This run uses the ASAP7 PDK with modified .lib files. The gates' delay, capacitance and power values were changed, so the results differ from those of the original ASAP7. The other PDK files (.lef, .gds, wire RC) are unchanged.

[config.mk]
export PLATFORM = asap7
export DESIGN_NAME = button_events
export DESIGN_NICKNAME = d
export VERILOG_FILES = /design/src/rtl/button_events.sv
export SDC_FILE = /design/constraint.sdc
export NUM_CORES = 1
export LEC_CHECK = 0
export ABC_AREA = 1
export ABC_CLOCK_PERIOD_IN_PS = 730
export BUFFER_PORTS_ARGS = -buffer_cell BUFx2_ASAP7_75t_R
export CORE_AREA = 3 3 13.9 14.1
export CORNER = WC
export DETAILED_ROUTE_END_ITERATION = 6
export DIE_AREA = 0 0 16.9 17.1
export PLACE_DENSITY_LB_ADDON = 0.15
export SKIP_CTS_REPAIR_TIMING = 1
export SYNTH_ARGS = -nofsm -noshare
export SYNTH_HDL_FRONTEND = slang
export SYNTH_SLANG_ARGS = --single-unit
export TNS_END_PERCENT = 20
export WC_NLDM_LIB_FILES = /design/modified/asap7sc7p5t_AO_RVT_SS_nldm_211120.lib /design/modified/asap7sc7p5t_INVBUF_RVT_SS_nldm_220122.lib /design/modified/asap7sc7p5t_OA_RVT_SS_nldm_211120.lib /design/modified/asap7sc7p5t_SIMPLE_RVT_SS_nldm_211120.lib /design/modified/asap7sc7p5t_SEQ_RVT_SS_nldm_220123.lib
[constraint.sdc]
# times in ps, capacitances in fF
create_clock -name clk -period 730 [get_ports clk]
set_input_delay 146 -clock clk [delete_from_list [all_inputs] [get_ports clk]]
set_output_delay 146 -clock clk [all_outputs]
set_load 3 [all_outputs]
[src/rtl/button_events.sv]
// rtl/button_events.sv - button edge detector with event FIFO; BUTTON_EVENTS_RELEASE_EN also queues releases
module button_events #(
    parameter int DEPTH = 8
) (
    input  logic                     clk,
    input  logic                     n_rst,
    input  logic [7:0]               buttons,
    input  logic                     evt_ready,
    input  logic                     clear_ovf,
    output logic                     evt_valid,
    output logic [3:0]               evt_data,
    output logic [$clog2(DEPTH):0]   evt_count,
    output logic                     overflow
);

    localparam int AW = $clog2(DEPTH);
    localparam logic [AW:0] PTR_ONE = {{AW{1'b0}}, 1'b1};

    typedef enum logic {
        IDLE,
        SCAN
    } state_t;

    state_t      state, state_nx;
    logic [7:0]  s1, s2;
    logic [7:0]  prev, prev_nx;
    logic [7:0]  pend, pend_nx;
    logic [7:0]  lvl, lvl_nx;
    logic [7:0]  mask;
    logic [7:0]  diff;
    logic [2:0]  idx;
    logic        push;
    logic [3:0]  push_data;

    logic [AW:0] wr_ptr, rd_ptr;
    logic [3:0]  mem [DEPTH];
    logic        full, empty, pop, wr_en, drop;

`ifdef BUTTON_EVENTS_RELEASE_EN
    assign mask = 8'hFF;
`else
    // Only bits that are now held (low) count, so releases just update prev
    assign mask = ~s2;
`endif

    assign diff = mask & (s2 ^ prev);

    // Two-flop synchroniser for the asynchronous button vector
    always_ff @(posedge clk or negedge n_rst) begin
        if (!n_rst) begin
            s1 <= 8'hFF;
            s2 <= 8'hFF;
        end else begin
            s1 <= buttons;
            s2 <= s1;
        end
    end

    // Scanner state and snapshot registers
    always_ff @(posedge clk or negedge n_rst) begin
        if (!n_rst) begin
            state <= IDLE;
            prev  <= 8'hFF;
            pend  <= 8'h00;
            lvl   <= 8'hFF;
        end else begin
            state <= state_nx;
            prev  <= prev_nx;
            pend  <= pend_nx;
            lvl   <= lvl_nx;
        end
    end

    // Snapshot changes in IDLE, then emit one event per cycle lowest index first
    always_comb begin
        state_nx  = state;
        prev_nx   = prev;
        pend_nx   = pend;
        lvl_nx    = lvl;
        push      = 1'b0;
        push_data = 4'h0;
        idx       = 3'd0;
        for (int i = 7; i >= 0; i--) begin
            if (pend[i]) idx = 3'(i);
        end
        case (state)
            IDLE: begin
                if (s2 != prev) begin
                    prev_nx = s2;
                    if (diff != 8'h00) begin
                        pend_nx  = diff;
                        lvl_nx   = s2;
                        state_nx = SCAN;
                    end
                end
            end
            SCAN: begin
                push      = 1'b1;
                push_data = {~lvl[idx], idx};
                pend_nx   = pend & ~(8'd1 << idx);
                if (pend_nx == 8'h00) state_nx = IDLE;
            end
            default: state_nx = IDLE;
        endcase
    end

    assign empty     = (wr_ptr == rd_ptr);
    assign full      = (wr_ptr[AW] != rd_ptr[AW]) && (wr_ptr[AW-1:0] == rd_ptr[AW-1:0]);
    assign evt_valid = ~empty;
    assign pop       = evt_valid && evt_ready;
    // A pop in the same cycle frees the slot, so a push into a full FIFO still lands
    assign wr_en     = push && (!full || pop);
    assign drop      = push && full && !pop;
    assign evt_data  = mem[rd_ptr[AW-1:0]];
    assign evt_count = wr_ptr - rd_ptr;

    // FIFO pointers and sticky overflow flag (set beats clear)
    always_ff @(posedge clk or negedge n_rst) begin
        if (!n_rst) begin
            wr_ptr   <= '0;
            rd_ptr   <= '0;
            overflow <= 1'b0;
        end else begin
            if (wr_en) wr_ptr <= wr_ptr + PTR_ONE;
            if (pop)   rd_ptr <= rd_ptr + PTR_ONE;
            if (drop)
                overflow <= 1'b1;
            else if (clear_ovf)
                overflow <= 1'b0;
        end
    end

    // FIFO storage; contents are irrelevant while the pointers say empty
    always_ff @(posedge clk) begin
        if (wr_en) mem[wr_ptr[AW-1:0]] <= push_data;
    end

endmodule

[asap7_excerpts/config.mk]
# Some lines of asap7/config.mk
# A value set with ?= is a default, which the design's own settings replace.
export DONT_USE_CELLS          = *x1p*_ASAP7* *xp*_ASAP7*
export DONT_USE_CELLS          += SDF* ICG*
export IO_PLACER_H             ?= M4
export IO_PLACER_V             ?= M5
export MIN_ROUTING_LAYER       ?= M2
export MIN_CLK_ROUTING_LAYER   ?= M4
export MAX_ROUTING_LAYER       ?= M7
[asap7_excerpts/tech.lef]
# Some lines of asap7/lef/asap7_tech_1x_201209.lef
LAYER M1
  TYPE ROUTING ;
  DIRECTION VERTICAL ;
  PITCH 0.036 ;
  WIDTH 0.018 ;
END M1
LAYER M2
  TYPE ROUTING ;
  DIRECTION HORIZONTAL ;
  WIDTH 0.018 ;
  PITCH 0.045 0.036 ;
END M2
LAYER M3
  TYPE ROUTING ;
  DIRECTION VERTICAL ;
  PITCH 0.036 ;
  WIDTH 0.018 ;
END M3
LAYER M4
  TYPE ROUTING ;
  DIRECTION HORIZONTAL ;
  PITCH 0.048 ;
  WIDTH 0.024 ;
END M4
LAYER M5
  TYPE ROUTING ;
  DIRECTION VERTICAL ;
  PITCH 0.048 ;
  WIDTH 0.024 ;
END M5
LAYER M6
  TYPE ROUTING ;
  DIRECTION HORIZONTAL ;
  PITCH 0.064 ;
  WIDTH 0.032 ;
END M6
LAYER M7
  TYPE ROUTING ;
  DIRECTION VERTICAL ;
  PITCH 0.064 ;
  WIDTH 0.032 ;
  TYPE ROUTING ;
  DIRECTION VERTICAL ;
END M7
# Some lines of asap7/lef/asap7sc7p5t_28_R_1x_220121a.lef
SITE asap7sc7p5t
  CLASS CORE ;
  SIZE 0.054 BY 0.270 ;
END asap7sc7p5t
[asap7_excerpts/setRC.tcl]
# Some lines of asap7/setRC.tcl
# Resistance in kohm and capacitance in fF, per um of wire. Final timing uses extracted values instead.
set_layer_rc -layer M2 -resistance 4.62311E-02 -capacitance 1.84542E-01
set_layer_rc -layer M3 -resistance 3.63251E-02 -capacitance 1.53955E-01
set_layer_rc -layer M4 -resistance 2.03083E-02 -capacitance 1.89434E-01
set_layer_rc -layer M5 -resistance 1.93005E-02 -capacitance 1.71593E-01
set_layer_rc -layer M6 -resistance 1.18619E-02 -capacitance 1.76146E-01
set_layer_rc -layer M7 -resistance 1.25311E-02 -capacitance 1.47030E-01
set_wire_rc -signal -resistance 3.23151E-02 -capacitance 1.73323E-01
set_wire_rc -clock -resistance 5.13971E-02 -capacitance 1.44549E-01
[asap7_excerpts/modified/cells.lib]
/* Modified .lib (not the original ASAP7 values) */
/* Excerpt of the modified library that the flow read. It holds, for a selection of cell families,
   the type with the most total area after synthesis (run 1). Some cells of the worst setup path
   after layout (run 1) are included. Delay tables are given for some arcs of that path, cut to the
   rows and columns near its slews and loads. Of an arc's conditions, only those that set its delay
   on the path are kept. Further tables are examples, with their first few index points only. Units
   and nominal conditions, the same in each file, are given once. Everything else is left out. */
/* /design/modified/asap7sc7p5t_AO_RVT_SS_nldm_211120.lib (modified) */
library (asap7sc7p5t_AO_RVT_SS_nldm_211120) {
  delay_model : table_lookup;
  capacitive_load_unit (1,ff);
  leakage_power_unit : "1pW";
  time_unit : "1ps";
  voltage_unit : "1V";
  nom_voltage : 0.63;
  lu_table_template (delay_template_7x7_x1) {
    variable_1 : input_net_transition;
    variable_2 : total_output_net_capacitance;
  }
  power_lut_template (power_template_7x7_x1) {
    variable_1 : input_transition_time;
    variable_2 : total_output_net_capacitance;
  }
  cell (AO21x1_ASAP7_75t_R) {
    area : 0.08748;
    leakage_power () {
      value : 845.652;
    }
    pin (Y) {
      direction : output;
      function : "(A1 * A2) + (B)";
      max_capacitance : 46.08;
      timing () {
        related_pin : "B";
        timing_sense : positive_unate;
        timing_type : combinational;
        when : "(!A1 * A2)";
        cell_fall (delay_template_7x7_x1) {
          index_1 ("20, 40");
          index_2 ("0.72, 1.44");
          values ( \
            "26.8735, 30.441", \
            "30.4977, 34.067" \
          );
        }
      }
      internal_power () {
        related_pin : "B";
        when : "(!A1 * !A2)";
        rise_power (power_template_7x7_x1) {
          index_1 ("5, 10, 20");
          index_2 ("0.72, 1.44");
          values ( \
            "0.11064, 0.11427", \
            "0.107435, 0.111205", \
            "0.101543, 0.104879" \
          );
        }
      }
    }
    pin (A1) {
      direction : input;
      capacitance : 0.370444;
    }
    pin (A2) {
      direction : input;
      capacitance : 0.380341;
    }
    pin (B) {
      direction : input;
      capacitance : 0.380982;
    }
  }
}
/* /design/modified/asap7sc7p5t_INVBUF_RVT_SS_nldm_220122.lib (modified) */
library (asap7sc7p5t_INVBUF_RVT_SS_nldm_211120) {
  lu_table_template (delay_template_7x7_x1) {
    variable_1 : input_net_transition;
    variable_2 : total_output_net_capacitance;
  }
  cell (BUFx2_ASAP7_75t_R) {
    area : 0.0729;
    pin (Y) {
      direction : output;
      function : "A";
      max_capacitance : 92.16;
      timing () {
        related_pin : "A";
        timing_sense : positive_unate;
        timing_type : combinational;
        cell_fall (delay_template_7x7_x1) {
          index_1 ("10, 20, 40");
          index_2 ("1.44, 2.88, 5.76, 11.52");
          values ( \
            "29.6356, 34.3141, 42.3041, 56.9252", \
            "33.288, 37.9831, 45.9623, 60.6093", \
            "40.3891, 45.092, 53.0394, 67.5346" \
          );
        }
      }
    }
    pin (A) {
      direction : input;
      capacitance : 0.450785;
    }
  }
  cell (BUFx6f_ASAP7_75t_R) {
    area : 0.1458;
    leakage_power () {
      value : 3564.36;
    }
    pin (Y) {
      direction : output;
      function : "A";
      max_capacitance : 184.32;
    }
    pin (A) {
      direction : input;
      capacitance : 0.996124;
    }
  }
  cell (INVx1_ASAP7_75t_R) {
    area : 0.04374;
    leakage_power () {
      value : 388.937;
    }
    pin (Y) {
      direction : output;
      function : "!A";
      max_capacitance : 46.08;
      timing () {
        related_pin : "A";
        timing_sense : negative_unate;
        timing_type : combinational;
        cell_rise (delay_template_7x7_x1) {
          index_1 ("80, 160, 320");
          index_2 ("5.76, 11.52, 23.04");
          values ( \
            "67.717, 103.03, 173.235", \
            "92.372, 132.331, 202.785", \
            "125.107, 180.844, 261.396" \
          );
        }
      }
    }
    pin (A) {
      direction : input;
      capacitance : 0.428287;
    }
  }
}
/* /design/modified/asap7sc7p5t_OA_RVT_SS_nldm_211120.lib (modified) */
library (asap7sc7p5t_OA_RVT_SS_nldm_211120) {
  lu_table_template (delay_template_7x7_x1) {
    variable_1 : input_net_transition;
    variable_2 : total_output_net_capacitance;
  }
  cell (OA211x2_ASAP7_75t_R) {
    area : 0.11664;
    pin (Y) {
      direction : output;
      function : "(A1 * B * C) + (A2 * B * C)";
      max_capacitance : 92.16;
      timing () {
        related_pin : "C";
        timing_sense : positive_unate;
        timing_type : combinational;
        when : "(A1 * !A2 * B)";
        cell_rise (delay_template_7x7_x1) {
          index_1 ("10, 20, 40");
          index_2 ("1.44, 2.88");
          values ( \
            "31.3473, 36.3589", \
            "33.0624, 38.0816", \
            "36.0827, 41.0529" \
          );
        }
      }
    }
    pin (A1) {
      direction : input;
      capacitance : 0.339388;
    }
    pin (A2) {
      direction : input;
      capacitance : 0.361052;
    }
    pin (B) {
      direction : input;
      capacitance : 0.273706;
    }
    pin (C) {
      direction : input;
      capacitance : 0.281367;
    }
  }
  cell (OAI21x1_ASAP7_75t_R) {
    area : 0.11664;
    leakage_power () {
      value : 1202.8;
    }
    pin (Y) {
      direction : output;
      function : "(!A1 * !A2) + (!B)";
      max_capacitance : 46.08;
    }
    pin (A1) {
      direction : input;
      capacitance : 0.77118;
    }
    pin (A2) {
      direction : input;
      capacitance : 0.655775;
    }
    pin (B) {
      direction : input;
      capacitance : 0.87567;
    }
  }
}
/* /design/modified/asap7sc7p5t_SIMPLE_RVT_SS_nldm_211120.lib (modified) */
library (asap7sc7p5t_SIMPLE_RVT_SS_nldm_211120) {
  lu_table_template (delay_template_7x7_x1) {
    variable_1 : input_net_transition;
    variable_2 : total_output_net_capacitance;
  }
  power_lut_template (power_template_7x7_x1) {
    variable_1 : input_transition_time;
    variable_2 : total_output_net_capacitance;
  }
  cell (AND2x2_ASAP7_75t_R) {
    area : 0.08748;
    leakage_power () {
      value : 1174.4;
    }
    pin (Y) {
      direction : output;
      function : "(A * B)";
      max_capacitance : 92.16;
      timing () {
        related_pin : "A";
        timing_sense : positive_unate;
        timing_type : combinational;
        cell_rise (delay_template_7x7_x1) {
          index_1 ("5, 10");
          index_2 ("1.44, 2.88, 5.76");
          values ( \
            "20.1154, 24.1488, 31.2528", \
            "21.1291, 25.1605, 32.2694" \
          );
        }
      }
    }
    pin (A) {
      direction : input;
      capacitance : 0.317722;
    }
    pin (B) {
      direction : input;
      capacitance : 0.348175;
    }
  }
  cell (FAx1_ASAP7_75t_R) {
    area : 0.20412;
    leakage_power () {
      value : 1724.44;
    }
    pin (CON) {
      direction : output;
      function : "(!A * !B) + (!A * !CI) + (!B * !CI)";
      max_capacitance : 46.08;
      timing () {
        related_pin : "A";
        timing_sense : negative_unate;
        timing_type : combinational;
        cell_rise (delay_template_7x7_x1) {
          index_1 ("5, 10, 20");
          index_2 ("0.72, 1.44, 2.88");
          values ( \
            "23.5095, 31.0305, 45.946", \
            "24.8828, 32.4267, 47.378", \
            "27.3085, 34.8792, 49.8165" \
          );
        }
      }
    }
    pin (SN) {
      direction : output;
      function : "(A * B * !CI) + (A * !B * CI) + (!A * B * CI) + (!A * !B * !CI)";
      max_capacitance : 46.08;
    }
    pin (A) {
      direction : input;
      capacitance : 1.58053;
    }
    pin (B) {
      direction : input;
      capacitance : 1.72938;
    }
    pin (CI) {
      direction : input;
      capacitance : 1.31233;
    }
  }
  cell (NAND2x1_ASAP7_75t_R) {
    area : 0.08748;
    leakage_power () {
      value : 979.104;
    }
    pin (Y) {
      direction : output;
      function : "(!A) + (!B)";
      max_capacitance : 46.08;
      timing () {
        related_pin : "B";
        timing_sense : negative_unate;
        timing_type : combinational;
        cell_rise (delay_template_7x7_x1) {
          index_1 ("20, 40, 80");
          index_2 ("0.72, 1.44");
          values ( \
            "13.6874, 17.4094", \
            "18.0223, 22.9224", \
            "24.003, 30.6635" \
          );
        }
      }
    }
    pin (A) {
      direction : input;
      capacitance : 0.786164;
    }
    pin (B) {
      direction : input;
      capacitance : 0.785777;
    }
  }
  cell (NOR2x1_ASAP7_75t_R) {
    area : 0.08748;
    leakage_power () {
      value : 1163.18;
    }
    pin (Y) {
      direction : output;
      function : "(!A * !B)";
      max_capacitance : 46.08;
      timing () {
        related_pin : "B";
        timing_sense : negative_unate;
        timing_type : combinational;
        cell_fall (delay_template_7x7_x1) {
          index_1 ("10, 20, 40, 80, 160, 320");
          index_2 ("0.72, 1.44, 2.88, 5.76");
          values ( \
            "9.84422, 12.9427, 18.8792, 30.5041", \
            "12.8312, 16.0032, 21.9189, 33.6238", \
            "17.0961, 21.4154, 28.1617, 39.8781", \
            "23.1519, 29.2332, 38.4911, 52.6224", \
            "31.9041, 40.1991, 53.2452, 72.7607", \
            "44.6087, 55.8632, 73.8944, 100.167" \
          );
        }
      }
      internal_power () {
        related_pin : "B";
        rise_power (power_template_7x7_x1) {
          index_1 ("5, 10");
          index_2 ("0.72, 1.44, 2.88");
          values ( \
            "0.229201, 0.232536, 0.234368", \
            "0.223055, 0.227057, 0.230404" \
          );
        }
      }
    }
    pin (A) {
      direction : input;
      capacitance : 0.996617;
    }
    pin (B) {
      direction : input;
      capacitance : 1.01299;
    }
  }
  cell (OR2x2_ASAP7_75t_R) {
    area : 0.08748;
    leakage_power () {
      value : 1162.41;
    }
    pin (Y) {
      direction : output;
      function : "(A) + (B)";
      max_capacitance : 92.16;
      timing () {
        related_pin : "A";
        timing_sense : positive_unate;
        timing_type : combinational;
        cell_rise (delay_template_7x7_x1) {
          index_1 ("5, 10");
          index_2 ("1.44, 2.88");
          values ( \
            "25.9746, 31.2581", \
            "27.8496, 33.1281" \
          );
        }
      }
    }
    pin (A) {
      direction : input;
      capacitance : 0.435191;
    }
    pin (B) {
      direction : input;
      capacitance : 0.447875;
    }
  }
  cell (TIEHIx1_ASAP7_75t_R) {
    area : 0.04374;
    leakage_power () {
      value : 0.677112;
    }
    pin (H) {
      direction : output;
      function : "1";
    }
  }
  cell (XNOR2x2_ASAP7_75t_R) {
    area : 0.16038;
    leakage_power () {
      value : 1705.58;
    }
    pin (Y) {
      direction : output;
      function : "(A * B) + (!A * !B)";
      max_capacitance : 92.16;
      timing () {
        related_pin : "A";
        timing_sense : positive_unate;
        timing_type : combinational;
        when : "B";
        cell_rise (delay_template_7x7_x1) {
          index_1 ("5, 10, 20");
          index_2 ("1.44, 2.88, 5.76");
          values ( \
            "27.392, 32.4472, 41.1817", \
            "28.5288, 33.5858, 42.3212", \
            "30.7693, 35.817, 44.5551" \
          );
        }
      }
    }
    pin (A) {
      direction : input;
      capacitance : 0.658599;
    }
    pin (B) {
      direction : input;
      capacitance : 0.626917;
    }
  }
}
/* /design/modified/asap7sc7p5t_SEQ_RVT_SS_nldm_220123.lib (modified) */
library (asap7sc7p5t_SEQ_RVT_SS_nldm_220123) {
  lu_table_template (delay_template_7x7) {
    variable_1 : input_net_transition;
    variable_2 : total_output_net_capacitance;
  }
  power_lut_template (passive_power_template_7x1) {
    variable_1 : input_transition_time;
  }
  cell (DFFASRHQNx1_ASAP7_75t_R) {
    area : 0.37908;
    leakage_power () {
      value : 2402.63;
    }
    pin (QN) {
      direction : output;
      function : "IQN";
      max_capacitance : 46.08;
      timing () {
        related_pin : "CLK";
        timing_sense : non_unate;
        timing_type : rising_edge;
        cell_fall (delay_template_7x7) {
          index_1 ("20, 40");
          index_2 ("5.76, 11.52, 23.04");
          values ( \
            "128.678, 161.033, 218.609", \
            "135.509, 167.899, 225.456" \
          );
        }
      }
    }
    pin (CLK) {
      direction : input;
      capacitance : 0.368885;
      internal_power () {
        when : "(!D * !RESETN * !SETN * !QN)";
        rise_power (passive_power_template_7x1) {
          index_1 ("5, 10, 20");
          values ( \
            "0.326893, 0.324472, 0.320637" \
          );
        }
      }
    }
    pin (D) {
      direction : input;
      capacitance : 0.448639;
    }
    pin (RESETN) {
      direction : input;
      capacitance : 0.598421;
    }
    pin (SETN) {
      direction : input;
      capacitance : 0.872448;
    }
    ff (IQN,IQNN) {
      clear : "!SETN";
      clocked_on : "CLK";
      next_state : "!D";
      preset : "!RESETN";
    }
  }
}
# results with the modified .lib
* After elaboration in Yosys (flattened, before gate mapping)
Memory sizes are Yosys's and may differ from the RTL's.
Cells that the tools add are included.
** Storage, ports and cells
- Logic and storage cells :: 66
- RAM bits :: 32
- Output and inout port bits :: 10
- Memories :: 1
- Register bits after elaboration :: 50
** Operators by class
- Bitwise logic cells :: 8
- $lt $le $gt $ge :: 1
- Add/sub/neg operators :: 3
- Reductions and logical operators :: 14
- Equality and inequality tests :: 6
- Multiplexer cells :: 23
- Shifts and indexed selects :: 1
** Memories
- mem :: depth 8, width 4, read ports 1, clocked after memory_dff 0, write ports 1, RTL line 36 : logic [3:0] mem [DEPTH];
** Operators with widths (number)
- $mux 3 :: 8
- $and 8x8->8 :: 2
- $mux 8 :: 2
- $not 8->8 :: 2
- $pmux 8 s2 :: 1
- $mux 1 :: 9
- $add 4x1->4 const B :: 2
- $logic_not 8->1 :: 1
- $ne 8x8->1 :: 1
- $reduce_bool 8->1 :: 1
- $shl 1x3->8 const A :: 1
- $xor 8x8->8 :: 1
- $logic_and 1x1->1 :: 5
- $eq 4x4->1 :: 1
- $lt 3x4->1 const B :: 1
- $mux 4 :: 1
- $ne 2x2->1 const B :: 2
- $reduce_and 2->1 :: 2
- $sub 4x4->4 :: 1
- $bmux 1 s3 :: 1
- $eq 3x3->1 :: 1
- $not 1->1 :: 3
- $reduce_and 3->1 :: 1
- $logic_not 1->1 :: 2
- 4 further kinds :: 4

* Depth between registers and ports, before layout
Gate-level depths: netlist (run 1).
- Word-level depth :: 14
- Gate-level depth with buffers :: 10

* Worst setup path before layout (run 1)
Ideal clock, no wire load.
- Path kind :: register to output
- From :: reg rd_ptr[0]
- To :: out evt_count[2]
- Arrival :: 355.9 ps
- Path slack :: 228.1 ps
- Required time :: 584.0 ps
- Stages on the path, launching flop included :: 7
- Path buffers :: 2
- Cell sequence :: DFFASRHQNx1 BUFx3 INVx1 BUFx3 NAND2x1 FAx1 FAx1
** On the way
- Word-level cells in the longest chain between the ends :: 1
** Ends and longest elaborated chain
- from (decl) :: RTL line 35 : logic [AW:0] wr_ptr, rd_ptr;
- from (signal assigned) :: RTL line 125 : if (pop) rd_ptr <= rd_ptr + PTR_ONE;
- $sub 4x4->4 :: RTL line 115 : assign evt_count = wr_ptr - rd_ptr;
- to (decl) :: RTL line 12 : output logic [$clog2(DEPTH):0] evt_count,
No other way between the ends.

* Worst setup path after layout (run 1)
- From :: reg rd_ptr[0]
- To :: out evt_data[2]
** On the way
- Word-level cells in the longest chain between the ends :: 1
** Ends and longest elaborated chain
- $mem_v2 8x4
- to (decl) :: RTL line 11 : output logic [3:0] evt_data,
No other way between the ends.

* Cells and area after synthesis (run 1), for the excerpt's cell types
** Cells by type
- DFFASRHQNx1 :: number 50, area of all instances 18.954 um2
- AO21x1 :: number 50, area of all instances 4.374 um2
- NOR2x1 :: number 36, area of all instances 3.149 um2
- INVx1 :: number 71, area of all instances 3.106 um2
- OAI21x1 :: number 24, area of all instances 2.799 um2
- NAND2x1 :: number 30, area of all instances 2.624 um2
- AND2x2 :: number 21, area of all instances 1.837 um2
- BUFx6f :: number 12, area of all instances 1.750 um2
- BUFx2 :: number 22, area of all instances 1.604 um2
- XNOR2x2 :: number 5, area of all instances 0.802 um2
- OA211x2 :: number 4, area of all instances 0.467 um2
- FAx1 :: number 2, area of all instances 0.408 um2
- OR2x2 :: number 2, area of all instances 0.175 um2
- TIEHIx1 :: number 1, area of all instances 0.044 um2
- types not in the excerpt (21) :: number 126, area of all instances 20.616 um2
- total :: number 456, area of all instances 62.709 um2

* Worst setup path after layout (run 1), arc by arc
With extracted wires. A load is pins plus wire; the timer also models wire resistance, so a delay can differ from the table's value at that load.
** Launch
- Path kind :: register to output
- Launch clock arrival :: 90.6 ps
** Arcs
- DFFASRHQNx1 :: timing arc CLK to QN, edge in and out rise to fall, input wire delay 0.0 ps, input transition 34.8 ps, fanout 11, load capacitance 6.35 fF, cell delay 136.8 ps
- INVx1 :: timing arc A to Y, edge in and out fall to rise, input wire delay 0.1 ps, input transition 93.8 ps, fanout 13, load capacitance 7.95 fF, cell delay 85.3 ps
- NOR2x1 :: timing arc B to Y, edge in and out rise to fall, input wire delay 1.1 ps, input transition 126.9 ps, fanout 7, load capacitance 4.33 fF, cell delay 55.6 ps
- NAND2x1 :: timing arc B to Y, edge in and out fall to rise, input wire delay 0.5 ps, input transition 66.6 ps, fanout 1, load capacitance 0.33 fF, cell delay 18.7 ps
- OA211x2 :: timing arc C to Y, edge in and out rise to rise, input wire delay 0.0 ps, input transition 20.2 ps, fanout 1, load capacitance 1.08 fF, cell delay 31.8 ps
- NOR2x1 :: timing arc B to Y, edge in and out rise to fall, input wire delay 0.1 ps, input transition 15.2 ps, fanout 1, load capacitance 0.49 fF, cell delay 10.4 ps
- AO21x1 :: timing arc B to Y, edge in and out fall to fall, input wire delay 0.1 ps, input transition 25.7 ps, fanout 1, load capacitance 0.56 fF, cell delay 27.1 ps
- BUFx2 :: timing arc A to Y, edge in and out fall to fall, input wire delay 0.0 ps, input transition 11.7 ps, fanout 1, load capacitance 3.39 fF, cell delay 36.1 ps
** End of the path
- Arrival :: 494.8 ps
- Required time :: 584.0 ps
- Path slack :: 89.2 ps

# results with the modified .lib
==> qor_table.md, run 1 <==
| Metric | Reported |
|---|---|
| Top routing layer used | M5 |
| Worst setup EP type | primary output |
| Worst-skew pair later-pin latency | 92 ps |
| Top FF cell, synth | DFFASRHQNx1_ASAP7_75t_R |
| Max Transition Viols Final | 0 |
| Hold Violations, Final | 0 |
| Smallest setup slack after layout | 89.2 ps |
| M4 wire length | 79 um |
| Combinational Power Share | 49.6% |
| RSZ-0062 raised after global routing | false |
| Worst setup slack after placement | 195 ps |
| NumNets Final | 509 |
| Total core area | 117 sq um |
| R2R Path End | mem[1][3] |
| Global-route usage over all layers | 4.48% |
| First-pass GRT wire length | 1730 um |
| Sort of element at the start of the critical path | flop |
| Worst vdd rail ir drop | 0.00670 V |
| Final worst-path cycle share | 87.8% |
| Filler Cells Inserted | 622 |
| Data arrival at the endpoint of the critical path | 495 ps |
| Portion of total power attributed to sequential cells | 37.6% |
| Register area share after synthesis | 45.1% |
| Peak fanout along the critical path | 13 |
| Combined area of all synthesized cells | 62.7 sq um |
| CP cell instances | INVx1, NOR2x1, NAND2x1, OA211x2, NOR2x1, AO21x1, BUFx2 |
| Remaining DRCs | 0 |
| Critical Path Slowest Stage Cell | DFFASRHQNx1_ASAP7_75t_R |
| Routed wire per std cell | 1.81 um |
| Number of buffers added by the clock tree synthesis step | 9 |
| Vertical extent of the die | 17.1 um |
| Antenna diode count | 0 |
| Share of power burned in the clock network | 12.8% |
| M2 WL | 469 um |
| Maximum number of pins on one net before global-route repair | 30 |
| Standard-cell rows | 40 |
| 1st-pass router iterations | 4 |
| PortBufs | 21 |
| Die extent in x | 16.9 um |
| Total buffers and inverters traversed by the critical path | 2 |
| Via total after detailed routing | 3772 |
| Depth of the CTS H-tree | 3 |
| Power density normalized to cell area | 11200 mW/mm^2 |
| Post-synthesis sequential element count | 82 |
| Share of flip-flops with an asynchronous set or reset after synthesis | 61.0% |
| Post-Route WL | 1050 um |
| Library cells used by synthesis | 35 |
| Routability congestion estimate from global placement | 0.573 |
| Die outline area | 289 sq um |
| # IOs | 22 |
| Final critical-path required period | 641 ps |
| Sink count of the clock tree | 82 |
| Warning count from the yosys run | 1 |
| Delay of the slowest critical-path stage | 137 ps |
| CTS tree | built |
| Area growth from synthesis to final layout | 6.51% |
| Least-Margin Pin Slew | 194 ps |
| Critical path required time | 584 ps |
| Number of standard cells after synthesis | 456 |
| Detailed-route vias per instance | 6.50 |
| Root Buffer | BUFx4_ASAP7_75t_R |
| Starting density of the core | 53.5% |
| LEAKAGE | 367 nW |
| GRT overflow | 0 |
| Gate family responsible for the most delay along the worst path | flip-flops |
| Startpoint of the most critical setup path | rd_ptr[0] |
| Switching power as a share of total power | 30.1% |
| Total setup violations reported at the end of the flow | 0 |
| Via count of the first global-routing pass | 3489 |
| Total half-perimeter wirelength after legalization and detailed placement | 797 um |
| Switching Power | 0.225 mW |
| R2r worst-path depth | 5 |
| Post-DRT Antenna Nets | 0 |
| R2R Setup Slk | 263 ps |
| Average cell area after synthesis | 0.138 sq um |
| Startpoint of the worst register-to-register path | state |
| Most frequent standard cell in the layout excluding fill and tap cells | INVx1_ASAP7_75t_R |
| Setup TNS | 0 ps |
| Commonest cells after routing, fill and taps aside | INVx1_ASAP7_75t_R (72), AO21x1_ASAP7_75t_R (50), DFFASRHQNx1_ASAP7_75t_R (50), TIEHIx1_ASAP7_75t_R (50), NOR2x1_ASAP7_75t_R (36) |
| Worst slew margin | 39.4% |
| Cell internal power dissipation | 0.523 mW |
| Fraction of final layout cells with drive strength greater than 1 | 19.6% |
| Clock Skew | 6.05 ps |
| Number of max-cap violations | 0 |
| Max clock buf depth | 2 |
| Timing-limited maximum frequency | 1.56 GHz |
| Clock Pin Slew Worst Setup and Hold Paths | 35 ps |
| Dominant cell type by count on the critical path | NOR2x1_ASAP7_75t_R |
| Starting DRC count in detailed routing | 62 |
| Type of the worst setup path | flop to primary output |
| Type of the tightest min-delay check | input pin to flop |
| Total M3 wirelength after detailed routing | 473 um |
| Number of stages on the worst setup path | 7 |
| Outcome | finished, final reports clean |
| Critical path destination | evt_data[2] |
[per-layer routing]
metal	track usage, %	up-vias
M1	-	1458
M6	0	0
M4	1.38	22
M2	11.2	2118
M5	1.40	0
M3	7.96	174
M7	0	-
[power by group through the flow]
stage / registers [mW] / logic, mW / clock network, mW
floorplan: 0.279 / 0.396 / 0
global placement: 0.287 / 0.370 / 0
detailed placement: 0.287 / 0.373 / 0
CTS: 0.281 / 0.374 / 0.0971
global route: 0.284 / 0.392 / 0.100
finish: 0.281 / 0.371 / 0.0961
[per-stage QoR]
step | hold WS [ps] | cell area, sq um | power [mW] | std cells | util (%)
floorplan | 63.8 | 64.9 | 0.674 | 505 | -
CTS | 47.0 | 66.8 | 0.753 | 580 | 57.0
global placement | 64.2 | 64.6 | 0.657 | 564 | 55.1
detailed placement | 64.6 | 64.6 | 0.660 | 564 | 55.1
finish | 50.8 | 66.8 | 0.749 | 580 | 57.0
global route | 42.8 | 66.8 | 0.776 | 580 | 57.0
[flip-flops by register name, summed over array words and instances (netlist names)]
register  cells
mem          32
lvl           8
pend          8
prev          8
s1            8
s2            8
rd_ptr        4
wr_ptr        4
overflow      1
state         1
[worst min path at each step]
stage / startpoint / end / slack, ps / cells after the start
global route: buttons[2] / s1[2] / 43 / 1
floorplan: s1[0] / s2[0] / 64 / 1
finish: buttons[5] / s1[5] / 51 / 1
global placement: s1[3] / s2[3] / 64 / 1
CTS: buttons[4] / s1[4] / 47 / 1
detailed placement: s1[0] / s2[0] / 65 / 1
[layout make-up]
type / instances / area [sq um] / area share [%]
Clock buffer: 12 / 1.56 / 2.34
Clock inverter: 4 / 0.583 / 0.873
Inverter: 73 / 3.22 / 4.82
Multi-Input combinational cell: 257 / 27.0 / 40.4
Sequential cell: 82 / 28.3 / 42.3
Tap cell: 80 / 2.33 / 3.49
Tie cell: 50 / 2.19 / 3.27
Timing Repair Buffer: 22 / 1.63 / 2.44
[synth_stat cells (9+ instances only)]
cell type	n	area, sq um
OA21x2_ASAP7_75t_R	9	0.919
BUFx2_ASAP7_75t_R	22	1.60
AND2x2_ASAP7_75t_R	21	1.84
AND3x1_ASAP7_75t_R	12	1.05
AO21x1_ASAP7_75t_R	50	4.37
DFFHQNx1_ASAP7_75t_R	32	9.33
BUFx6f_ASAP7_75t_R	12	1.75
INVx1_ASAP7_75t_R	71	3.11
AOI21x1_ASAP7_75t_R	22	2.57
NOR2x1_ASAP7_75t_R	36	3.15
DFFASRHQNx1_ASAP7_75t_R	50	19.0
NAND2x1_ASAP7_75t_R	30	2.62
OAI21x1_ASAP7_75t_R	24	2.80
[kinds of logic after synthesis]
family	share of synthesized area, %
xor gates and xnor gates	2.84
AOI/OAI and AO/OA	22.1
other	0.0698
buffers and inverters	11.8
DFF	45.1
and+or+nand+nor	17.5
adders and majority gates	0.651
(Power assumes the default switching activity.)
==> inputs of run 2 (changes only) <==
--- a/config.mk
+++ b/config.mk
@@ -5,13 +5,12 @@
 export SDC_FILE = /design/constraint.sdc
 export NUM_CORES = 1
 export LEC_CHECK = 0
-export ABC_AREA = 1
 export ABC_CLOCK_PERIOD_IN_PS = 730
 export BUFFER_PORTS_ARGS = -buffer_cell BUFx2_ASAP7_75t_R
-export CORE_AREA = 3 3 13.9 14.1
+export CORE_AREA = 3 3 14 14.2
 export CORNER = WC
 export DETAILED_ROUTE_END_ITERATION = 6
-export DIE_AREA = 0 0 16.9 17.1
+export DIE_AREA = 0 0 17 17.2
 export PLACE_DENSITY_LB_ADDON = 0.15
 export SKIP_CTS_REPAIR_TIMING = 1
 export SYNTH_ARGS = -nofsm -noshare
# results with the modified .lib
==> qor_table.md, run 2 <==
| Metric | Reported | Delta |
|---|---|---|
| Outcome | finished, final reports clean | unchanged |
| Leading post-synthesis cells by cell area | DFFASRHQNx1_ASAP7_75t_R (30%), DFFHQNx1_ASAP7_75t_R (15%), NAND2x1_ASAP7_75t_R (7.9%), OA21x2_ASAP7_75t_R (6.4%), BUFx2_ASAP7_75t_R (4.4%) | was DFFASRHQNx1_ASAP7_75t_R (30%), DFFHQNx1_ASAP7_75t_R (15%), AO21x1_ASAP7_75t_R (7.0%), NOR2x1_ASAP7_75t_R (5.0%), INVx1_ASAP7_75t_R (5.0%) |
| Hold slack | 48.5 ps | was 50.8 ps |
| Hold Violations, Final | 0 | unchanged |
| Share of flip-flops with an asynchronous set or reset after synthesis | 61.0% | unchanged |
| Peak fanout along the critical path | 30 | was 13 |
| Smallest setup slack after layout | 90.6 ps | was 89.2 ps |
| Die extent in x | 17 um | was 16.9 um |
| Multi-input gate area in the final layout | 27.2 sq um | was 27.0 sq um |
| Clock Pin Slew Worst Setup and Hold Paths | 38 ps | was 35 ps |
| Total core area | 118 sq um | was 117 sq um |
| NumNets Final | 490 | was 509 |
| Number of buffers added by the clock tree synthesis step | 9 | unchanged |
| 1st-pass router iterations | 4 | unchanged |
| Warning count from the yosys run | 1 | unchanged |
| Cell internal power dissipation | 0.548 mW | was 0.523 mW |
| Dominant cell type by count on the critical path | FAx1_ASAP7_75t_R | was NOR2x1_ASAP7_75t_R |
| Setup TNS | 0 ps | unchanged |
| RSZ-0062 raised after global routing | false | unchanged |
| Data arrival at the endpoint of the critical path | 493 ps | was 495 ps |
| Gate family responsible for the most delay along the worst path | buffers and inverters | was flip-flops |
| Starting DRC count in detailed routing | 159 | was 62 |
| Number of max-cap violations | 0 | unchanged |
| Area share of fa/ha/maj cells after synthesis | 0.850% | was 0.651% |
| Standard-cell rows | 40 | unchanged |
| Placed cell count | 545 | was 564 |
| Die outline area | 292 sq um | was 289 sq um |
| Most area-hungry cell type in the Yosys netlist | DFFASRHQNx1_ASAP7_75t_R | unchanged |
| Most repeated cell in the gate-level netlist after synthesis | NAND2x1_ASAP7_75t_R | was INVx1_ASAP7_75t_R |
| Via count of the first global-routing pass | 3482 | was 3489 |
| Switching power as a share of total power | 27.9% | was 30.1% |
| Antenna diode count | 0 | unchanged |
| Starting density of the core | 53.6% | was 53.5% |
| Least-Margin Pin Slew | 168 ps | was 194 ps |
| Clock Skew | 6.46 ps | was 6.05 ps |
| Max clock buf depth | 2 | unchanged |
| Share of power burned in the clock network | 11.0% | was 12.8% |
| Maximum number of pins on one net before global-route repair | 35 | was 30 |
| Largest register FFs | 32 | unchanged |
| Vertical extent of the die | 17.2 um | was 17.1 um |
| Worst slew margin | 47.5% | was 39.4% |
| Top cells by instance count after synthesis | NAND2x1_ASAP7_75t_R (57), DFFASRHQNx1_ASAP7_75t_R (50), INVx1_ASAP7_75t_R (50) | was INVx1_ASAP7_75t_R (71), AO21x1_ASAP7_75t_R (50), DFFASRHQNx1_ASAP7_75t_R (50) |
| CTS tree | built | unchanged |
| Fraction of post-synthesis cell area in the top cell type by area | 29.9% | was 30.2% |
| Post-route core utilization | 55.9% | was 57.0% |
| Delay of the slowest critical-path stage | 85 ps | was 137 ps |
| Top FF cell, synth | DFFASRHQNx1_ASAP7_75t_R | unchanged |
| Combined area of all synthesized cells | 63.5 sq um | was 62.7 sq um |
| Library cells used by synthesis | 34 | was 35 |
| Critical path required time | 584 ps | about the same |
| Area growth from synthesis to final layout | 4.25% | was 6.51% |
| Type of the worst setup path | flop to primary output | unchanged |
| Area of all placed cells without fillers | 66.2 sq um | was 66.8 sq um |
| Routability congestion estimate from global placement | 0.546 | was 0.573 |
| Routed wire per std cell | 1.92 um | was 1.81 um |
| Detailed-route vias per instance | 6.84 | was 6.50 |
| Root Buffer | BUFx4_ASAP7_75t_R | unchanged |
| PortBufs | 21 | unchanged |
| Depth of the CTS H-tree | 3 | unchanged |
| Final worst-path cycle share | 87.6% | was 87.8% |
| Sort of element at the start of the critical path | flop | unchanged |
| Worst-skew pair later-pin latency | 93 ps | was 92 ps |
| Critical Path Slowest Stage Cell | DFFASRHQNx1_ASAP7_75t_R | unchanged |
| Non-Filler Instances | 561 | was 580 |
| Post-synthesis sequential element count | 82 | unchanged |
| Total buffers and inverters traversed by the critical path | 3 | was 2 |
| Fraction of final layout cells with drive strength greater than 1 | 27.2% | was 19.6% |
| First-pass GRT wire length | 1740 um | was 1730 um |
| Type of the tightest min-delay check | input pin to flop | unchanged |
| XOR/XNOR share of the synthesized area | 2.32% | was 2.84% |
| Combinational family with the most area after synthesis | compound AO/OA/AOI/OAI gates | unchanged |
| Post-Route WL | 1080 um | was 1050 um |
| Average cell area after synthesis | 0.138 sq um | about the same |
| Fraction of the mapped netlist area in compound gates | 23.1% | was 22.1% |
| Remaining DRCs | 0 | unchanged |
| Portion of total power attributed to sequential cells | 40.4% | was 37.6% |
| Post-synthesis share of cell area spent on and, or, nand and nor gates | 16.7% | was 17.5% |
| Filler Cells Inserted | 647 | was 622 |
| Final critical-path required period | 639 ps | was 641 ps |
| Combinational Power Share | 48.7% | was 49.6% |
| Global-route usage over all layers | 4.51% | was 4.48% |
| Area post-placement | 64.0 sq um | was 64.6 sq um |
| LEAKAGE | 357 nW | was 367 nW |
| Power density normalized to cell area | 11500 mW/mm^2 | was 11200 mW/mm^2 |
| Commonest cells after routing, fill and taps aside | NAND2x1_ASAP7_75t_R (57), INVx1_ASAP7_75t_R (50), DFFASRHQNx1_ASAP7_75t_R (50), TIEHIx1_ASAP7_75t_R (50), OA21x2_ASAP7_75t_R (40) | was INVx1_ASAP7_75t_R (72), AO21x1_ASAP7_75t_R (50), DFFASRHQNx1_ASAP7_75t_R (50), TIEHIx1_ASAP7_75t_R (50), NOR2x1_ASAP7_75t_R (36) |
| Worst setup EP type | primary output | unchanged |
| Number of standard cells after synthesis | 460 | was 456 |
| Via total after detailed routing | 3839 | was 3772 |
| # IOs | 22 | unchanged |
| Switching Power | 0.212 mW | was 0.225 mW |
| GRT overflow | 0 | unchanged |
| Register area share after synthesis | 44.6% | was 45.1% |
| Timing-limited maximum frequency | 1.56 GHz | about the same |
| Total setup violations reported at the end of the flow | 0 | unchanged |
| Total half-perimeter wirelength after legalization and detailed placement | 778 um | was 797 um |
| Sink count of the clock tree | 82 | unchanged |
| Post-DRT Antenna Nets | 0 | unchanged |
| Most frequent standard cell in the layout excluding fill and tap cells | NAND2x1_ASAP7_75t_R | was INVx1_ASAP7_75t_R |
| Worst setup slack after placement | 190 ps | was 195 ps |
| CP cell instances | BUFx3, INVx1, NAND2x1, FAx1, FAx1, XNOR2x2, BUFx2 | was INVx1, NOR2x1, NAND2x1, OA211x2, NOR2x1, AO21x1, BUFx2 |
| Sequential cell area | 28.3 sq um | unchanged |
| Final Total Pwr | 0.761 mW | was 0.749 mW |
| Worst vdd rail ir drop | 0.00741 V | was 0.00670 V |
| Max Transition Viols Final | 0 | unchanged |
-- run 2: cell count changes after synthesis, sizes merged, moves of 19 or more --
cell,before,now
NOR2,36,2
OA211,4,23
BUF,43,68
NAND2,38,57
AO21,50,15
INV,73,50
OA21,9,40
-- run 2: worst paths after layout --
kind                       startpoint            to  slack [ps]  cells past startpoint
setup / recovery            rd_ptr[0]  evt_count[3]          91                      7
hold / removal             buttons[0]         s1[0]          49                      1
setup reg to reg            rd_ptr[1]     wr_ptr[3]         253                      5
hold reg to reg                 s1[1]         s2[1]          63                      1
max in group asynchronous       n_rst         s2[5]         489                      2
min in group asynchronous       n_rst         state          68                      1
-- run 2: kinds of logic after synthesis --
kind of cell	Yosys count
AOI/OAI and AO/OA	129
adders and majority gates	3
other	1
buffers and inverters	118
xor gates and xnor gates	9
and+or+nand+nor	118
DFF	82
-- run 2: worst reg2reg max path, stage delays in order, from the launching register on --
cell                     delay (ps)
DFFASRHQNx1_ASAP7_75t_R         154
XNOR2x1_ASAP7_75t_R              48
AND5x1_ASAP7_75t_R               37
OR3x1_ASAP7_75t_R                69
OR3x1_ASAP7_75t_R                86
XOR2x2_ASAP7_75t_R               56
-- run 2: area by class of cell --
class	count	share of cell area, %
Clock buffer	10	1.65
Clock inverter	6	1.61
Inverter	50	3.30
Multi-Input combinational cell	259	41.1
Sequential cell	82	42.7
Tap cell	80	3.53
Tie cell	50	3.30
Timing Repair Buffer	24	2.73
-- run 2: power by group through the flow --
stage / Sequential (mW) / Combinational, mW / Clock, mW
floorplan: 0.301 / 0.432 / 0
global placement: 0.312 / 0.368 / 0
detailed placement: 0.313 / 0.371 / 0
CTS: 0.307 / 0.372 / 0.0847
global route: 0.310 / 0.389 / 0.0881
finish: 0.307 / 0.370 / 0.0835
-- run 2: metal layers --
layer | up-vias | share of wire, % | routed length, um | track usage [%]
M1 | 1475 | - | - | -
M2 | 2153 | 42 | 452 | 10.9
M3 | 191 | 47 | 507 | 8.24
M4 | 20 | 8.7 | 94 | 1.63
M5 | 0 | 2.0 | 22 | 1.31
M6 | 0 | 0 | 0 | 0
M7 | - | 0 | 0 | 0
==> inputs of run 3 (changes only) <==
==> constraint.sdc (replaced) <==
# times in ps, capacitances in fF
create_clock -name clk -period 730 [get_ports clk]
set_input_delay 109.5 -clock clk [delete_from_list [all_inputs] [get_ports clk]]
set_output_delay 109.5 -clock clk [all_outputs]
set_load 3 [all_outputs]
# results with the modified .lib
==> qor_table.md, run 3 (same netlist as run 2, synthesis figures left out) <==
| Metric | Reported | Delta |
|---|---|---|
| Type of the worst setup path | flop to primary output | unchanged |
| RSZ-0062 raised after global routing | false | unchanged |
| Final Total Pwr | 0.757 mW | was 0.761 mW |
| Area of all placed cells without fillers | 66.1 sq um | was 66.2 sq um |
| Global-route usage over all layers | 4.46% | was 4.51% |
| Worst vdd rail ir drop | 0.00682 V | was 0.00741 V |
| NumNets Final | 490 | unchanged |
| Via total after detailed routing | 3849 | was 3839 |
| First-pass GRT wire length | 1740 um | about the same |
| GRT overflow | 0 | unchanged |
| Least-Margin Pin Slew | 145 ps | was 168 ps |
| Number of buffers added by the clock tree synthesis step | 9 | unchanged |
| Vertical extent of the die | 17.2 um | unchanged |
| Standard-cell rows | 40 | unchanged |
| R2r worst-path depth | 6 | was 5 |
| Hold depth | 1 | unchanged |
| Sort of element at the start of the critical path | flop | unchanged |
| Fraction of final layout cells with drive strength greater than 1 | 27.0% | was 27.2% |
| Data arrival at the endpoint of the critical path | 491 ps | was 493 ps |
| Max Transition Viols Final | 0 | unchanged |
| Combinational Power Share | 48.8% | was 48.7% |
| Die outline area | 292 sq um | unchanged |
| Worst setup EP type | primary output | unchanged |
| Detailed-route vias per instance | 6.86 | was 6.84 |
| Via count of the first global-routing pass | 3436 | was 3482 |
| Total half-perimeter wirelength after legalization and detailed placement | 769 um | was 778 um |
| Post-Route WL | 1060 um | was 1080 um |
| Most frequent standard cell in the layout excluding fill and tap cells | NAND2x1_ASAP7_75t_R | unchanged |
| Peak fanout along the critical path | 30 | unchanged |
| Die extent in x | 17 um | unchanged |
| Worst-skew pair later-pin latency | 92 ps | was 93 ps |
| Remaining DRCs | 0 | unchanged |
| CTS tree | built | unchanged |
| Number of max-cap violations | 0 | unchanged |
| Clock Skew | 7.43 ps | was 6.46 ps |
| Sink count of the clock tree | 82 | unchanged |
| Depth of the CTS H-tree | 3 | unchanged |
| Max clock buf depth | 2 | unchanged |
| Antenna diode count | 0 | unchanged |
| Starting DRC count in detailed routing | 110 | was 159 |
| Post-DRT Antenna Nets | 0 | unchanged |
| LEAKAGE | 356 nW | was 357 nW |
| Hold Violations, Final | 0 | unchanged |
| Timing-limited maximum frequency | 1.67 GHz | was 1.56 GHz |
| # IOs | 22 | unchanged |
| Routed wire per std cell | 1.88 um | was 1.92 um |
| Starting density of the core | 53.6% | unchanged |
| Type of the tightest min-delay check | input pin to flop | unchanged |
| 1st-pass router iterations | 3 | was 4 |
| Area post-placement | 64.0 sq um | unchanged |
| Critical path required time | 621 ps | was 584 ps |
| Final worst-path cycle share | 82.2% | was 87.6% |
| Setup TNS | 0 ps | unchanged |
| Power density normalized to cell area | 11500 mW/mm^2 | about the same |
| Portion of total power attributed to sequential cells | 40.5% | was 40.4% |
| Clock Pin Slew Worst Setup and Hold Paths | 38 ps | about the same |
| Area growth from synthesis to final layout | 4.09% | was 4.25% |
| Total setup violations reported at the end of the flow | 0 | unchanged |
| Switching power as a share of total power | 27.8% | was 27.9% |
| Largest register FFs | 32 | unchanged |
| Share of power burned in the clock network | 10.6% | was 11.0% |
| Outcome | finished, final reports clean | unchanged |
| Worst slew margin | 54.6% | was 47.5% |
| Root Buffer | BUFx4_ASAP7_75t_R | unchanged |
| Routability congestion estimate from global placement | 0.539 | was 0.546 |
| Switching Power | 0.211 mW | was 0.212 mW |
| Maximum number of pins on one net before global-route repair | 35 | unchanged |
| Final critical-path required period | 600 ps | was 639 ps |
| Total core area | 118 sq um | unchanged |
| Cell internal power dissipation | 0.546 mW | was 0.548 mW |
| Commonest cells after routing, fill and taps aside | NAND2x1_ASAP7_75t_R (57), INVx1_ASAP7_75t_R (51), DFFASRHQNx1_ASAP7_75t_R (50), TIEHIx1_ASAP7_75t_R (50), OA21x2_ASAP7_75t_R (40) | was NAND2x1_ASAP7_75t_R (57), INVx1_ASAP7_75t_R (50), DFFASRHQNx1_ASAP7_75t_R (50), TIEHIx1_ASAP7_75t_R (50), OA21x2_ASAP7_75t_R (40) |
| PortBufs | 21 | unchanged |
[run 3: through the flow]
step / utilization (%) / setup slack (ps) / instances / hold slack, ps
after floorplan: - / 263 / 509 / 63.8
after detailed placement: 54.1 / 229 / 545 / 64.3
after global placement: 54.1 / 234 / 545 / 63.9
after global routing: 55.8 / 104 / 561 / 2.34
final: 55.8 / 130 / 561 / 12.8
after CTS: 55.8 / 125 / 561 / 9.62
[run 3: cell type report]
class                           count  area, sq um
Clock inverter                      6        0.962
Multi-Input combinational cell    259         27.2
Tie cell                           50         2.19
Timing Repair Buffer               24         1.81
Clock buffer                       10         1.09
Inverter                           50         2.19
Tap cell                           80         2.33
Fill cell                         634         52.3
Sequential cell                    82         28.3
[run 3: per-layer routing]
layer	wire length (um)	track usage [%]
M7	0	0
M4	86	1.61
M5	19	1.07
M2	455	11.1
M3	496	8.03
M6	0	0
[run 3: final timing paths]
| kind | start | to | slack (ps) |
|---|---|---|---|
| max | rd_ptr[0] | evt_count[3] | 130 |
| min | buttons[2] | s1[2] | 13 |
| max reg2reg | rd_ptr[0] | wr_ptr[3] | 257 |
| min reg2reg | s1[1] | s2[1] | 64 |
| max in group asynchronous | n_rst | s2[3] | 526 |
| min in group asynchronous | n_rst | pend[6] | 25 |
[run 3: power by group through the flow]
stage | Clock (mW) | Sequential (mW) | Combinational [mW]
3_3_place_gp | 0 | 0.313 | 0.369
6_report | 0.0803 | 0.307 | 0.370
2_1_floorplan | 0 | 0.301 | 0.432
5_1_grt | 0.0847 | 0.311 | 0.388
4_1_cts | 0.0811 | 0.307 | 0.372
3_5_place_dp | 0 | 0.313 | 0.370
[run 3: critical path, stage by stage (launching register included)]
cell and delay, ps:
DFFASRHQNx1_ASAP7_75t_R 84, BUFx3_ASAP7_75t_R 68, INVx1_ASAP7_75t_R 64, NAND2x1_ASAP7_75t_R 29, FAx1_ASAP7_75t_R 29, FAx1_ASAP7_75t_R 36
XNOR2x2_ASAP7_75t_R 53, BUFx2_ASAP7_75t_R 36
